`src/rtl/fb_scanout.sv`:
```
// Frame buffer scan-out: raster timing, read addressing and latency-aligned video.
// Define FB_SCANOUT_TEST_PATTERN_EN to add the colour-bar test_pattern input.
module fb_scanout #(
    parameter int   H_ACTIVE   = 1920,
    parameter int   H_FP       = 88,
    parameter int   H_SYNC     = 44,
    parameter int   H_BP       = 148,
    parameter int   V_ACTIVE   = 1080,
    parameter int   V_FP       = 4,
    parameter int   V_SYNC     = 5,
    parameter int   V_BP       = 36,
    parameter int   RD_LATENCY = 0,
    parameter logic HS_POL     = 1'b1,
    parameter logic VS_POL     = 1'b1
) (
    input  logic        clk,
    input  logic        reset,
    input  logic        enable,
`ifdef FB_SCANOUT_TEST_PATTERN_EN
    input  logic        test_pattern,
`endif
    output logic        fb_rd_en,
    output logic [20:0] fb_addr,
    input  logic [23:0] fb_data,
    output logic        vid_hsync,
    output logic        vid_vsync,
    output logic        vid_de,
    output logic [23:0] vid_rgb,
    output logic        frame_start,
    output logic        busy
);
    localparam int H_TOTAL = H_ACTIVE + H_FP + H_SYNC + H_BP;
    localparam int V_TOTAL = V_ACTIVE + V_FP + V_SYNC + V_BP;
    localparam int HW = $clog2(H_TOTAL);
    localparam int VW = $clog2(V_TOTAL);

    localparam logic [HW-1:0] H_ACT  = HW'(H_ACTIVE);
    localparam logic [HW-1:0] H_LAST = HW'(H_TOTAL - 1);
    localparam logic [HW-1:0] HS_S   = HW'(H_ACTIVE + H_FP);
    localparam logic [HW-1:0] HS_E   = HW'(H_ACTIVE + H_FP + H_SYNC);
    localparam logic [VW-1:0] V_ACT  = VW'(V_ACTIVE);
    localparam logic [VW-1:0] V_LAST = VW'(V_TOTAL - 1);
    localparam logic [VW-1:0] VS_S   = VW'(V_ACTIVE + V_FP);
    localparam logic [VW-1:0] VS_E   = VW'(V_ACTIVE + V_FP + V_SYNC);

`ifdef FB_SCANOUT_TEST_PATTERN_EN
    localparam int FW = 29;
    localparam int BAR_W = H_ACTIVE / 8;
`else
    localparam int FW = 4;
`endif

    typedef enum logic {IDLE, RUN} state_t;

    state_t        state, state_n;
    logic [HW-1:0] h, h_n;
    logic [VW-1:0] v, v_n;
    logic [20:0]   addr_n;
    logic          act, frame_end, start_n, rd_n;
    logic          tp_q, tp_n;
    logic [FW-1:0] cur_f, last_in;
    logic [FW-1:0] pipe [RD_LATENCY+1];

    assign busy      = (state == RUN);
    assign act       = busy && (h < H_ACT) && (v < V_ACT);
    assign frame_end = (h == H_LAST) && (v == V_LAST);

    always_comb begin
        state_n = state;
        h_n     = h;
        v_n     = v;
        addr_n  = fb_addr;
        unique case (state)
            IDLE: begin
                h_n    = '0;
                v_n    = '0;
                addr_n = '0;
                if (enable) state_n = RUN;
            end
            RUN: begin
                if (act) addr_n = fb_addr + 21'd1;
                if (h == H_LAST) begin
                    h_n = '0;
                    if (v == V_LAST) begin
                        v_n    = '0;
                        addr_n = '0;
                        if (!enable) state_n = IDLE;
                    end else begin
                        v_n = v + 1'b1;
                    end
                end else begin
                    h_n = h + 1'b1;
                end
            end
            default: state_n = IDLE;
        endcase
    end

    // test_pattern is latched only as a new frame begins
    assign start_n = (state_n == RUN) && ((state == IDLE) || frame_end);
`ifdef FB_SCANOUT_TEST_PATTERN_EN
    assign tp_n = start_n ? test_pattern : tp_q;
`else
    assign tp_n = 1'b0;
`endif
    assign rd_n = (state_n == RUN) && (h_n < H_ACT) && (v_n < V_ACT) && !tp_n;

    always_ff @(posedge clk or posedge reset) begin
        if (reset) begin
            state    <= IDLE;
            h        <= '0;
            v        <= '0;
            fb_addr  <= '0;
            fb_rd_en <= 1'b0;
            tp_q     <= 1'b0;
        end else begin
            state    <= state_n;
            h        <= h_n;
            v        <= v_n;
            fb_addr  <= addr_n;
            fb_rd_en <= rd_n;
            tp_q     <= tp_n;
        end
    end

`ifdef FB_SCANOUT_TEST_PATTERN_EN
    logic [2:0]  bar;
    logic [23:0] col;

    always_comb begin
        bar = 3'd0;
        for (int i = 1; i < 8; i++)
            if (h >= HW'(i * BAR_W)) bar = 3'(i);
    end

    always_comb begin
        unique case (bar)
            3'd0:    col = 24'hFFFFFF;
            3'd1:    col = 24'hFFFF00;
            3'd2:    col = 24'h00FFFF;
            3'd3:    col = 24'h00FF00;
            3'd4:    col = 24'hFF00FF;
            3'd5:    col = 24'hFF0000;
            3'd6:    col = 24'h0000FF;
            default: col = 24'h000000;
        endcase
    end
`endif

    logic fs_c, hs_c, vs_c;
    assign fs_c = busy && (h == '0) && (v == '0);
    assign hs_c = busy && (h >= HS_S) && (h < HS_E);
    assign vs_c = busy && (v >= VS_S) && (v < VS_E);

`ifdef FB_SCANOUT_TEST_PATTERN_EN
    assign cur_f = {col, tp_q, fs_c, vs_c, hs_c, act};
`else
    assign cur_f = {fs_c, vs_c, hs_c, act};
`endif

    generate
        if (RD_LATENCY == 0) begin : g_l0
            assign last_in = cur_f;
        end else begin : g_ln
            assign last_in = pipe[RD_LATENCY-1];
        end
    endgenerate

    logic [23:0] rgb_sel;
`ifdef FB_SCANOUT_TEST_PATTERN_EN
    assign rgb_sel = last_in[4] ? last_in[28:5] : fb_data;
`else
    assign rgb_sel = fb_data;
`endif

    always_ff @(posedge clk or posedge reset) begin
        if (reset) begin
            for (int i = 0; i <= RD_LATENCY; i++) pipe[i] <= '0;
            vid_rgb <= '0;
        end else begin
            pipe[0] <= cur_f;
            for (int i = 1; i <= RD_LATENCY; i++) pipe[i] <= pipe[i-1];
            vid_rgb <= last_in[0] ? rgb_sel : 24'h0;
        end
    end

    assign vid_de      = pipe[RD_LATENCY][0];
    assign vid_hsync   = pipe[RD_LATENCY][1] ? HS_POL : ~HS_POL;
    assign vid_vsync   = pipe[RD_LATENCY][2] ? VS_POL : ~VS_POL;
    assign frame_start = pipe[RD_LATENCY][3];
endmodule

```
`config.mk`:
```
export PLATFORM = ihp-sg13g2
export DESIGN_NAME = fb_scanout
export DESIGN_NICKNAME = d
export VERILOG_FILES = /design/src/rtl/fb_scanout.sv
export SDC_FILE = /design/constraint.sdc
export NUM_CORES = 1
export LEC_CHECK = 0
export ABC_AREA = 1
export BUFFER_PORTS_ARGS = -buffer_cell sg13g2_buf_4
export CORE_MARGIN = 24
export CORE_UTILIZATION = 45
export DETAILED_ROUTE_END_ITERATION = 10
export HOLD_SLACK_MARGIN = 0.03
export PLACE_DENSITY = 0.76
export SYNTH_ARGS = -nofsm -noshare
export SYNTH_HDL_FRONTEND = slang
export SYNTH_SLANG_ARGS = --single-unit
```
`constraint.sdc`:
```
create_clock -name clk -period 2.3 [get_ports clk]
set_input_delay 0.23 -clock clk [delete_from_list [all_inputs] [get_ports clk]]
set_output_delay 0.23 -clock clk [all_outputs]
set_load 0.01 [all_outputs]
```
# After elaboration in Yosys (flattened, before gate mapping)
# Index checks and enable logic that the tools add are counted.
dict set report word_totals {
  input_bits 27
  output_inout_bits 51
  register_bits 74
}
dict set report op_classes {
  n_mux 16
  n_lt_le_gt_ge 8
  eq_ne 2
  n_addsub 3
  bitwise 1
  n_reduce_logical 12
}
# operator n
set op_table {}
lappend op_table {{$mux 21} 3}
lappend op_table {{$pmux 21 s2} 1}
lappend op_table {{$lt 11x11->1 const B} 3}
lappend op_table {{$lt 12x11->1 const B} 2}
lappend op_table {{$mux 24} 1}
lappend op_table {{$pmux 12 s2} 1}
lappend op_table {{$mux 11} 2}
lappend op_table {{$pmux 11 s2} 1}
lappend op_table {{$add 21x1->21 const B} 1}
lappend op_table {{$add 12x1->12 const B} 1}
lappend op_table {{$eq 12x12->1 const B} 1}
lappend op_table {{$ge 12x11->1 const B} 1}
lappend op_table {{$logic_not 12->1} 1}
lappend op_table {{$lt 12x12->1 const B} 1}
lappend op_table {{$mux 12} 1}
lappend op_table {{$add 11x1->11 const B} 1}
lappend op_table {{$eq 11x11->1 const B} 1}
lappend op_table {{$ge 11x11->1 const B} 1}
lappend op_table {{$logic_not 11->1} 1}
lappend op_table {{$logic_and 1x1->1} 10}
lappend op_table {{$mux 1} 5}
lappend op_table {{$pmux 1 s2} 1}
lappend op_table {{$not 1->1} 1}

# Logic depth before layout (Yosys ltp)
# Gate-level depths: netlist of run 1.
dict set report logic_depth {
  depth_word 7
  mapped_depth 15
  ltp_nobuf 15
}

# Worst setup path before layout of run 1
# OpenSTA, ideal clock, no wires.
dict set report synth_timing {
  path_type {register to register}
  start {register state, in the netlist busy}
  end {register fb_addr[20]}
  arrival_time_ps 1365
  setup_ps 119
  synth_period_minus_slack_ps 1484
  stages_incl_launch_ff 12
  slack_ps 816
  n_path_buf 0
  path_cell_list {dfrbpq_1 -> inv_4 -> nor2_2 -> nand2_2 -> nor2_2 -> nand4_1 -> nor3_2 -> nand3_1 -> nor3_2 -> nand2_2 -> nand2b_2 -> nor2b_2}
}
dict set report synth_via {
  elab_chain_len 6
  elab_cells_between_ends 7
  cone_classes {mux (4); bitwise (1); reduce/logical (2)}
}
# element line_no
set synth_rtl {}
lappend synth_rtl {{start, declared} 55} ;# state_t state, state_n;
lappend synth_rtl {{start signal, assigned} 117} ;# state <= state_n;
lappend synth_rtl {{$logic_and 1x1->1 (2 in a row)} 65} ;# assign act = busy && (h < H_ACT) && (v < V_ACT);
lappend synth_rtl {{$mux 21} 81} ;# if (act) addr_n = fb_addr + 21'd1;
lappend synth_rtl {{$mux 21} 84} ;# if (v == V_LAST) begin
lappend synth_rtl {{$mux 21} 82} ;# if (h == H_LAST) begin
lappend synth_rtl {{$pmux 21 s2 (*)} 73} ;# unique case (state)
lappend synth_rtl {{via addr_n[20]} 58} ;# logic [20:0] addr_n;
lappend synth_rtl {{end signal, assigned} 120} ;# fb_addr <= addr_n;
lappend synth_rtl {{end, declared} 23} ;# output logic [20:0] fb_addr,
# The timed path passes the listed nets; every way through them passes the cells marked *.

# Final worst setup path of run 1
dict set report layout_timing {
  start {register h[11]}
  end {register fb_addr[11]}
}
dict set report layout_via {
  elab_chain_len 7
  elab_cells_between_ends 8
  cone_classes {order compare (1); eq/ne (1); mux (4); reduce/logical (2)}
}
# element line_no
set layout_rtl {}
lappend layout_rtl {{start, declared} 56} ;# logic [HW-1:0] h, h_n;
lappend layout_rtl {{start signal, assigned} 118} ;# h <= h_n;
lappend layout_rtl {{$lt 12x11->1} 65}
lappend layout_rtl {{$logic_and 1x1->1 (2 in a row)} 65}
lappend layout_rtl {{$mux 21} 81}
lappend layout_rtl {{$mux 21} 84}
lappend layout_rtl {{$mux 21 (*)} 82}
lappend layout_rtl {{$pmux 21 s2 (*)} 73}
lappend layout_rtl {{via addr_n[11]} 58}
# Marks and branches as above.

==> results.yml, run 1 <==
timing:
  period_needed_ps: 1780
  hold_viol_final: 0
  rsz0062_at_grt: "no"
  max_slew_margin: 0.866
  tightest_slew_ps: 337
  fin_setup_tns_ps: 0
  fin_crit_sh: 0.776
  slew_viol_final: 0
  max_freq_mhz: 560
  finClkSkew_ps: 5.31
  setup_viol: 0
  drv_fanout: 1
finish:
  final_cell_mix: "78 x buf_4, 74 x dfrbpq_1, 52 x nor2_1"
  syn2layout_area_growth_pct: 34.2
  fin_nets: 508
  drive_gt1_frac: 0.241
  n_antenna_cell: 0
  layout_commonest_cell: "buf_4"
pwr:
  power.density_nw_per_um2: 403
  clkPwrFrac: 0.276
  combinationalPowerShare: 0.110
  seqPwrFrac: 0.614
  p_leak_nw: 351
  switching_share: 0.182
  power_switching_uw: 583
  power_mw: 3.20
  internal-power_mw: 2.61
  vdd_drop_max_v: 0.00505
die:
  fp-row-count: 29
  die_area_sq_um: 26400
  die_y_microns: 163
  ios: 78
  die_w_microns: 163
  n_tap_cell: 0
  core_sq_um: 12500
  start_util: 0.472
synthesis:
  synth_largest_area_cell: "dfrbpq_1"
  synth_warnings: 1
  syn_area_sq_um: 5910
  ys_ff_latch: 74
  avgSynthCellArea_sq_um: 17.0
  synth_cell_types: 26
  netlist.area_leader.share: 0.613
  yosys-top-cells-area: "dfrbpq_1 61%, nor2_1 6.4%, nor2b_1 5.2%"
  syn_nets: 375
  ys_seq_area_frac: 0.613
  postSynthCellCount: 348
cts:
  clock_sinks: 74
  cts.path.max_buffers: 2
  clkLatencyLatePin_ps: 340
  cts_buffers: 17
  path_clk_slew_ps: 30
  cts_tree: "built"
  clk_root_buffer_cell: "buf_4"
  htreeDepth: 4
critical_path:
  critical_path_class: "reg -> reg"
  worstPathArrival_ps: 1990
  cp-end-kind: "flop"
  crit_required_ps: 2500
  path_max_fanout: 6
  cp-start-kind: "flop"
global_routing:
  top_usage_layer: "Metal2"
  grt_use_metal4: 0
  grt_overflow: 0
  metal2_usage: 0.160
  grt_pass1_vias: 2692
  grt_usage: 0.0608
  grt_pass1_wl_microns: 17800
  grt_max_degree: 17
  antenna_found_initial: 0
  use_metal3: 0.0907
drt:
  dr.pass1.iters: 4
  routedWlPerCell_microns: 25.1
  vias: 2777
  drc: 0
  vias_per_cell: 5.73
  antenna_left: 0
  drt_wl_total_microns: 12200
  drtIter0Drc: 195
placed_design:
  io_buffers: 77
  gp_congestion: 0.526
  hpwl_microns: 9110
status:
  violations: "max-fanout violations"
  outcome: "finished, violations left"
flow_run:
  cap_violations: 0
min_path:
  worstHoldPathType: "in -> reg"
[cell usage after synthesis]
master and number:
nor2_1 52, nand2b_1 3, nand2_2 6, nand3b_1 2
nand4_1 9, inv_2 2, nand2_1 33, dfrbpq_1 74
nor2b_2 1, nor2_2 5, nor2b_1 34, nor4_1 3
nand2b_2 1, o21ai_1 9, inv_4 3, and2_1 1
nor3_1 31, xnor2_1 1, nor3_2 4, a21oi_2 1
a22oi_1 1, nand3_1 15, inv_1 41, a21oi_1 10
buf_1 4, and3_1 2
[registers in the layout (all words and copies together), names as in the netlist]
signal	count
fb_addr	21
fb_rd_en	1
busy	1
vid_rgb	24
h	12
v	11
pipe	4
[cells by family after synthesis]
| family | count (synthesis) | share of synthesized area |
|---|---|---|
| compound gates | 21 | 0.0335 |
| xor+xnor | 1 | 0.00246 |
| buf+inv | 50 | 0.0507 |
| flops | 74 | 0.613 |
| simple gates | 202 | 0.300 |
[through the flow]
step | hold slack (ps) | cell area [sq um] | util | setup slack (ps) | std cells
after floorplan | 245 | 5910 | - | 574 | 348
after global placement | 258 | 7130 | 0.569 | 639 | 439
after detailed placement | 262 | 7130 | 0.569 | 551 | 439
after CTS | 31.4 | 7550 | 0.603 | 526 | 462
after global routing | 29.8 | 7930 | 0.633 | 277 | 485
final | 49.4 | 7930 | 0.633 | 515 | 485
[worst paths after layout]
check / cells past startpoint / start / slack [ps] / endpoint
worst max-delay path: 12 / h[11] / 520 / fb_addr[11]
worst min-delay path: 2 / fb_data[4] / 50 / vid_rgb[4]
worst max register to register: 12 / h[11] / 520 / fb_addr[11]
worst min register to register: 1 / h[0] / 270 / h[0]
max in group asynchronous: 4 / reset / 1620 / vid_rgb[17]
min in group asynchronous: 3 / reset / 310 / vid_rgb[3]
[critical path, stage by stage, from the launching register on]
cell	delay [ps]
dfrbpq_1	250
inv_4	50
nor2b_1	70
nand2_1	60
nand2_2	60
nor2_2	60
nand4_1	290
nor3_1	280
nand2_1	120
nor2_1	140
and2_1	140
nor2_1	40
nor3_1	80
[area by class of cell]
cell class                      count  area, sq um
Timing Repair Buffer              118         1620
Clock buffer                       17          392
Clock inverter                      6         32.7
Inverter                           46          270
Multi-Input combinational cell    224         1980
Fill cell                         609         4590
Sequential cell                    74         3630
[timing repair]
item                                   CTS  global route
resized for setup                        0             0
setup buffers                            0             0
endpoints found under the hold margin    0            23
hold buffers                             0            23
setup endpoints to repair                0             0
[power groups by stage]
| stage | clock (mW) | combinational (mW) | sequential, mW |
|---|---|---|---|
| floorplan | 0 | 0.141 | 1.98 |
| global placement | 0 | 0.318 | 1.97 |
| detailed placement | 0 | 0.327 | 1.98 |
| CTS | 0.892 | 0.328 | 1.96 |
| global route | 0.955 | 0.387 | 1.98 |
| finish | 0.881 | 0.351 | 1.96 |
[per-layer routing]
layer / wire length (microns) / share of wire
Metal2: 7150 / 0.59
Metal3: 4730 / 0.39
Metal4: 289 / 0.024
Metal5: 0 / 0
Power figures use the tool's default switching activity.
==> run 2, diff against run 1 <==
--- a/config.mk
+++ b/config.mk
@@ -11,7 +11,7 @@
 export CORE_UTILIZATION = 45
 export DETAILED_ROUTE_END_ITERATION = 10
 export HOLD_SLACK_MARGIN = 0.03
-export PLACE_DENSITY = 0.76
+export PLACE_DENSITY = 0.78
 export SYNTH_ARGS = -nofsm -noshare
 export SYNTH_HDL_FRONTEND = slang
 export SYNTH_SLANG_ARGS = --single-unit
==> constraint.sdc (replaced) <==
create_clock -name clk -period 1.5 [get_ports clk]
set_input_delay 0.15 -clock clk [delete_from_list [all_inputs] [get_ports clk]]
set_output_delay 0.15 -clock clk [all_outputs]
set_load 0.01 [all_outputs]
==> results.yml, run 2 (synthesized netlist as in run 1, its figures left out) <==
timing:
  max_freq_mhz: 644
  rsz0062_at_grt: "yes"
  tightest_slew_ps: 241
  finClkSkew_ps: 4.19
  drv_fanout: 1
  setup_viol: 5
  worst_slack_ps: -53.9
  max_slew_margin: 0.904
  fin_crit_sh: 1.04
  period_needed_ps: 1550
  fin_setup_tns_ps: -174
  slew_viol_final: 0
  hold_viol_final: 0
flow_run:
  cap_violations: 0
die:
  start_util: 0.472
  fp-row-count: 29
  die_y_microns: 163
  core_sq_um: 12500
  n_tap_cell: 0
  die_area_sq_um: 26400
  die_w_microns: 163
  ios: 78
finish:
  layout_commonest_cell: "buf_4"
  drive_gt1_frac: 0.316
  syn2layout_area_growth_pct: 42.8
  n_fill_cell: 561
  top_register: "vid_rgb"
  final_cell_mix: "78 x buf_4, 66 x dfrbpq_1, 46 x buf_1"
  largest_reg_flops: 24
  reg_top3: "vid_rgb: 24 flops, fb_addr: 21 flops, h: 12 flops"
  post-route-cell-area_sq_um: 8440
  n_antenna_cell: 0
  fin_nets: 552
critical_path:
  crit_required_ps: 1700
  path_max_fanout: 3
  cp_top_family: "simple AND/OR/NAND/NOR gates"
  cp_num_buf_inv: 4
  cp-start-kind: "flop"
  cp-end-kind: "flop"
  cpPeakStageDelay_ps: 210
  worstPathArrival_ps: 1750
  critical_path_class: "reg -> reg"
  crit_slowest_cell: "dfrbpq_2"
  path_cells: "inv_4 -> nor2b_2 -> nand2_2 -> nand2_2 -> nor2_2 -> nand4_1 -> buf_2 -> nor3_2 -> nand3_1 -> buf_2 -> buf_1 -> nor2b_2 -> nor2_2 -> nor3_2"
global_routing:
  antenna_found_initial: 0
  grt_max_degree: 17
  grt_overflow: 0
  grt_pass1_wl_microns: 18700
  grt_usage: 0.0641
  grt_pass1_vias: 2881
drt:
  vias: 2966
  routed-wl-metal4_microns: 576
  drc: 0
  antenna_left: 0
  routedWlPerCell_microns: 24.3
  drt_wl_total_microns: 12800
  wl_metal3_microns: 4620
  drt-metal2-wl_microns: 7650
  dr.pass1.iters: 4
  vias_per_cell: 5.61
  drtIter0Drc: 200
pwr:
  power_mw: 4.93
  power.density_nw_per_um2: 584
  p_leak_nw: 333
  vdd_drop_max_v: 0.0180
cts:
  clk_root_buffer_cell: "buf_4"
  cts.path.max_buffers: 2
  cts_tree: "built"
  clkLatencyLatePin_ps: 330
  clock_sinks: 74
  htreeDepth: 4
  cts_buffers: 17
  path_clk_slew_ps: 30
placed_design:
  io_buffers: 77
  post_dp_cell_area_sq_um: 7250
  hpwl_microns: 9070
  gp_congestion: 0.525
status:
  outcome: "finished, violations left"
  violations: "max-fanout violations, negative setup slack"
min_path:
  worstHoldPathType: "reg -> reg"
## run 2: changes by cell type in the layout (fill, tap and decap cells not counted), moves of 3 or more
cell	previous run	this run
nand2_2	6	10
dlygate4sd3_1	23	26
nor2_1	52	43
nor3_2	4	12
inv_1	47	42
nand2_1	33	29
buf_2	0	13
nor2_2	5	14
nor3_1	31	23
dfrbpq_1	74	66
inv_2	2	7
dfrbpq_2	0	8
buf_1	18	46
## run 2: metal layers
metal   GRT usage  up-vias  share of wire
Metal5          0        -              0
Metal4    0.00137        0          0.045
Metal3     0.0839       87           0.36
Metal2      0.183     1345           0.60
Metal1          -     1534              -
## run 2: stage by stage
stage	worst slack (ps)	utilization	instances	hold slack [ps]
floorplan	16.0	-	348	240
global placement	36.2	0.579	455	258
detailed placement	-66.3	0.579	455	265
CTS	10.8	0.651	510	48.2
global route	-205	0.674	529	293
finish	-53.9	0.674	529	272
## run 2: what timing repair did
| action | CTS | global route |
|---|---|---|
| hold buffers | 25 | 1 |
| pin swaps | 3 | 18 |
| gates resized for setup | 4 | 40 |
| setup endpoints to repair | 6 | 22 |
| setup buffers | 7 | 19 |
| hold endpoints to repair | 25 | 2 |
## run 2: final timing paths
path,startpoint,to,slack (ps),cells past startpoint
worst max-delay path,h[11],fb_addr[17],-50,14
worst min-delay path,h[0],h[0],270,1
worst max register to register,h[11],fb_addr[17],-50,14
worst min register to register,h[0],h[0],270,1
max in group asynchronous,reset,fb_addr[15],580,5
min in group asynchronous,reset,fb_addr[5],440,3
## run 2: layout make-up
class                      instances  area [sq um]  share of cell area
sequential                        74          3640               0.431
multi-input combinational        224          2100               0.249
timing repair buffer             162          1990               0.236
clock buffer                      17           392              0.0465
inverter                          46           279              0.0331
clock inverter                     6          32.7             0.00387
## run 2: power breakdown
part	total [mW]	switching (mW)	internal [mW]
registers	3.01	0.111	2.90
logic	0.583	0.267	0.315
clock network	1.33	0.520	0.814
total	4.93	0.898	4.03
==> run 3, diff against run 2 <==
--- a/config.mk
+++ b/config.mk
@@ -11,7 +11,8 @@
 export CORE_UTILIZATION = 45
 export DETAILED_ROUTE_END_ITERATION = 10
 export HOLD_SLACK_MARGIN = 0.03
-export PLACE_DENSITY = 0.78
+export PLACE_DENSITY = 0.76
 export SYNTH_ARGS = -nofsm -noshare
 export SYNTH_HDL_FRONTEND = slang
 export SYNTH_SLANG_ARGS = --single-unit
+export TNS_END_PERCENT = 5
==> constraint.sdc (replaced) <==
create_clock -name clk -period 1.8 [get_ports clk]
set_input_delay 0.18 -clock clk [delete_from_list [all_inputs] [get_ports clk]]
set_output_delay 0.18 -clock clk [all_outputs]
set_load 0.01 [all_outputs]
==> results.yml, run 3 (synthesized netlist as in run 1, its figures left out) <==
drt:
  drtIter0Drc: 159
  dr.pass1.iters: 4
  drt_wl_total_microns: 12000
  drc: 0
  routedWlPerCell_microns: 24.3
  antenna_left: 0
  vias_per_cell: 5.59
  vias: 2768
die:
  ios: 78
  fp-row-count: 29
  n_tap_cell: 0
  die_y_microns: 163
  core_sq_um: 12500
  die_area_sq_um: 26400
  start_util: 0.472
  die_w_microns: 163
finish:
  reg_top3: "vid_rgb: 24 flops, fb_addr: 21 flops, h: 12 flops"
  syn2layout_area_growth_pct: 35.7
  fin_nets: 518
  layout_commonest_cell: "buf_4"
  post-route-cell-area_sq_um: 8020
  final_cell_mix: "79 x buf_4, 74 x dfrbpq_1, 52 x nor2_1"
  utilization: 0.640
  largest_reg_flops: 24
  drive_gt1_frac: 0.240
  n_antenna_cell: 0
  top_register: "vid_rgb"
  n_fill_cell: 602
  multi_input_area_sq_um: 1980
  seqCellArea_sq_um: 3630
timing:
  tightest_slew_ps: 244
  max_freq_mhz: 594
  fin_crit_sh: 0.935
  finClkSkew_ps: 11.9
  setup_viol: 0
  drv_fanout: 1
  hold_ws_ps: 49.3
  rsz0062_at_grt: "yes"
  slew_viol_final: 0
  period_needed_ps: 1680
  max_slew_margin: 0.903
  hold_viol_final: 0
critical_path:
  critical_path_class: "reg -> reg"
  timing.rr.end: "fb_rd_en"
  path_max_fanout: 6
  reg2regPathDepth: 14
  cp-start-kind: "flop"
  rrSetupSlack_ps: 120
  r2r_start: "h[0]"
  cp-end-kind: "flop"
  crit_required_ps: 2000
  worstPathArrival_ps: 1890
pwr:
  combinationalPowerShare: 0.111
  power_mw: 4.07
  internal-power_mw: 3.35
  p_leak_nw: 346
  power_switching_uw: 727
  power.density_nw_per_um2: 508
  switching_share: 0.179
  vdd_drop_max_v: 0.00516
  seqPwrFrac: 0.615
  clkPwrFrac: 0.274
min_path:
  hold_end: "busy"
  worstHoldPathType: "in -> reg"
  min_path_cells: 3
  min_from: "enable"
cts:
  cts.path.max_buffers: 2
  cts_tree: "built"
  htreeDepth: 4
  cts_buffers: 17
  clkLatencyLatePin_ps: 340
  clock_sinks: 74
  clk_root_buffer_cell: "buf_4"
  path_clk_slew_ps: 30
status:
  outcome: "finished, violations left"
  violations: "max-fanout violations"
placed_design:
  gp_congestion: 0.526
  hpwl_microns: 9110
  post_dp_cell_area_sq_um: 7160
  io_buffers: 77
global_routing:
  grt_usage: 0.0639
  grt_max_degree: 17
  antenna_found_initial: 0
  grt_overflow: 0
  grt_pass1_vias: 2769
  grt_pass1_wl_microns: 18600
flow_run:
  cap_violations: 0
==> run 3: per-layer routing <==
metal,wire [microns],track usage
Metal2,7110,0.177
Metal3,4580,0.0891
Metal4,341,0
Metal5,0,0
==> run 3: power by group through the flow <==
| stage | Clock (mW) | Sequential (mW) | Combinational [mW] |
|---|---|---|---|
| floorplan | 0 | 2.53 | 0.181 |
| detailed placement | 0 | 2.53 | 0.417 |
| CTS | 1.14 | 2.51 | 0.452 |
| global placement | 0 | 2.52 | 0.409 |
| finish | 1.12 | 2.50 | 0.452 |
| global route | 1.21 | 2.52 | 0.500 |
==> run 3: layout make-up <==
type,instances,share of cell area
clock buffers,17,0.0489
clock inverters,6,0.00407
inverters,46,0.0337
multi-input cells,224,0.248
flip-flops and latches,74,0.452
repair buffers,128,0.214
==> run 3: timing repair <==
action                                  in CTS  in global routing
hold buffers                                24                  0
resized for setup                            0                  0
endpoints found under the setup margin       0                  4
hold endpoints to repair                    24                  0
setup buffers                                0                  5
==> run 3: through the flow <==
stage	setup TNS (ps)	cells	worst slack (ps)
final	0	495	116
after global routing	-101	495	-101
after CTS	0	490	69.2
after detailed placement	0	443	84.5
after global placement	0	443	201
after floorplan	0	348	124
==> run 3: critical path, stage by stage (launching register included) <==
cell and delay, ps:
dfrbpq_1 200, nand2_1 50, inv_1 70, nand2_2 70, inv_1 80, nand2_1 100, inv_1 70, nand2_2 110
nor3_2 190, nand3_1 170, nor2_1 130, nand2_1 100, nand3_1 80, nand3_1 90, a21oi_1 70
==> run 3: worst max path at each step <==
| stage | from | cells past startpoint | end |
|---|---|---|---|
| finish | h[0] | 14 | fb_rd_en |
| global route | h[0] | 14 | fb_rd_en |
| CTS | h[11] | 12 | fb_addr[20] |
| detailed placement | h[11] | 12 | fb_addr[20] |
| global placement | h[0] | 14 | fb_rd_en |
| floorplan | reset | 1 | busy |
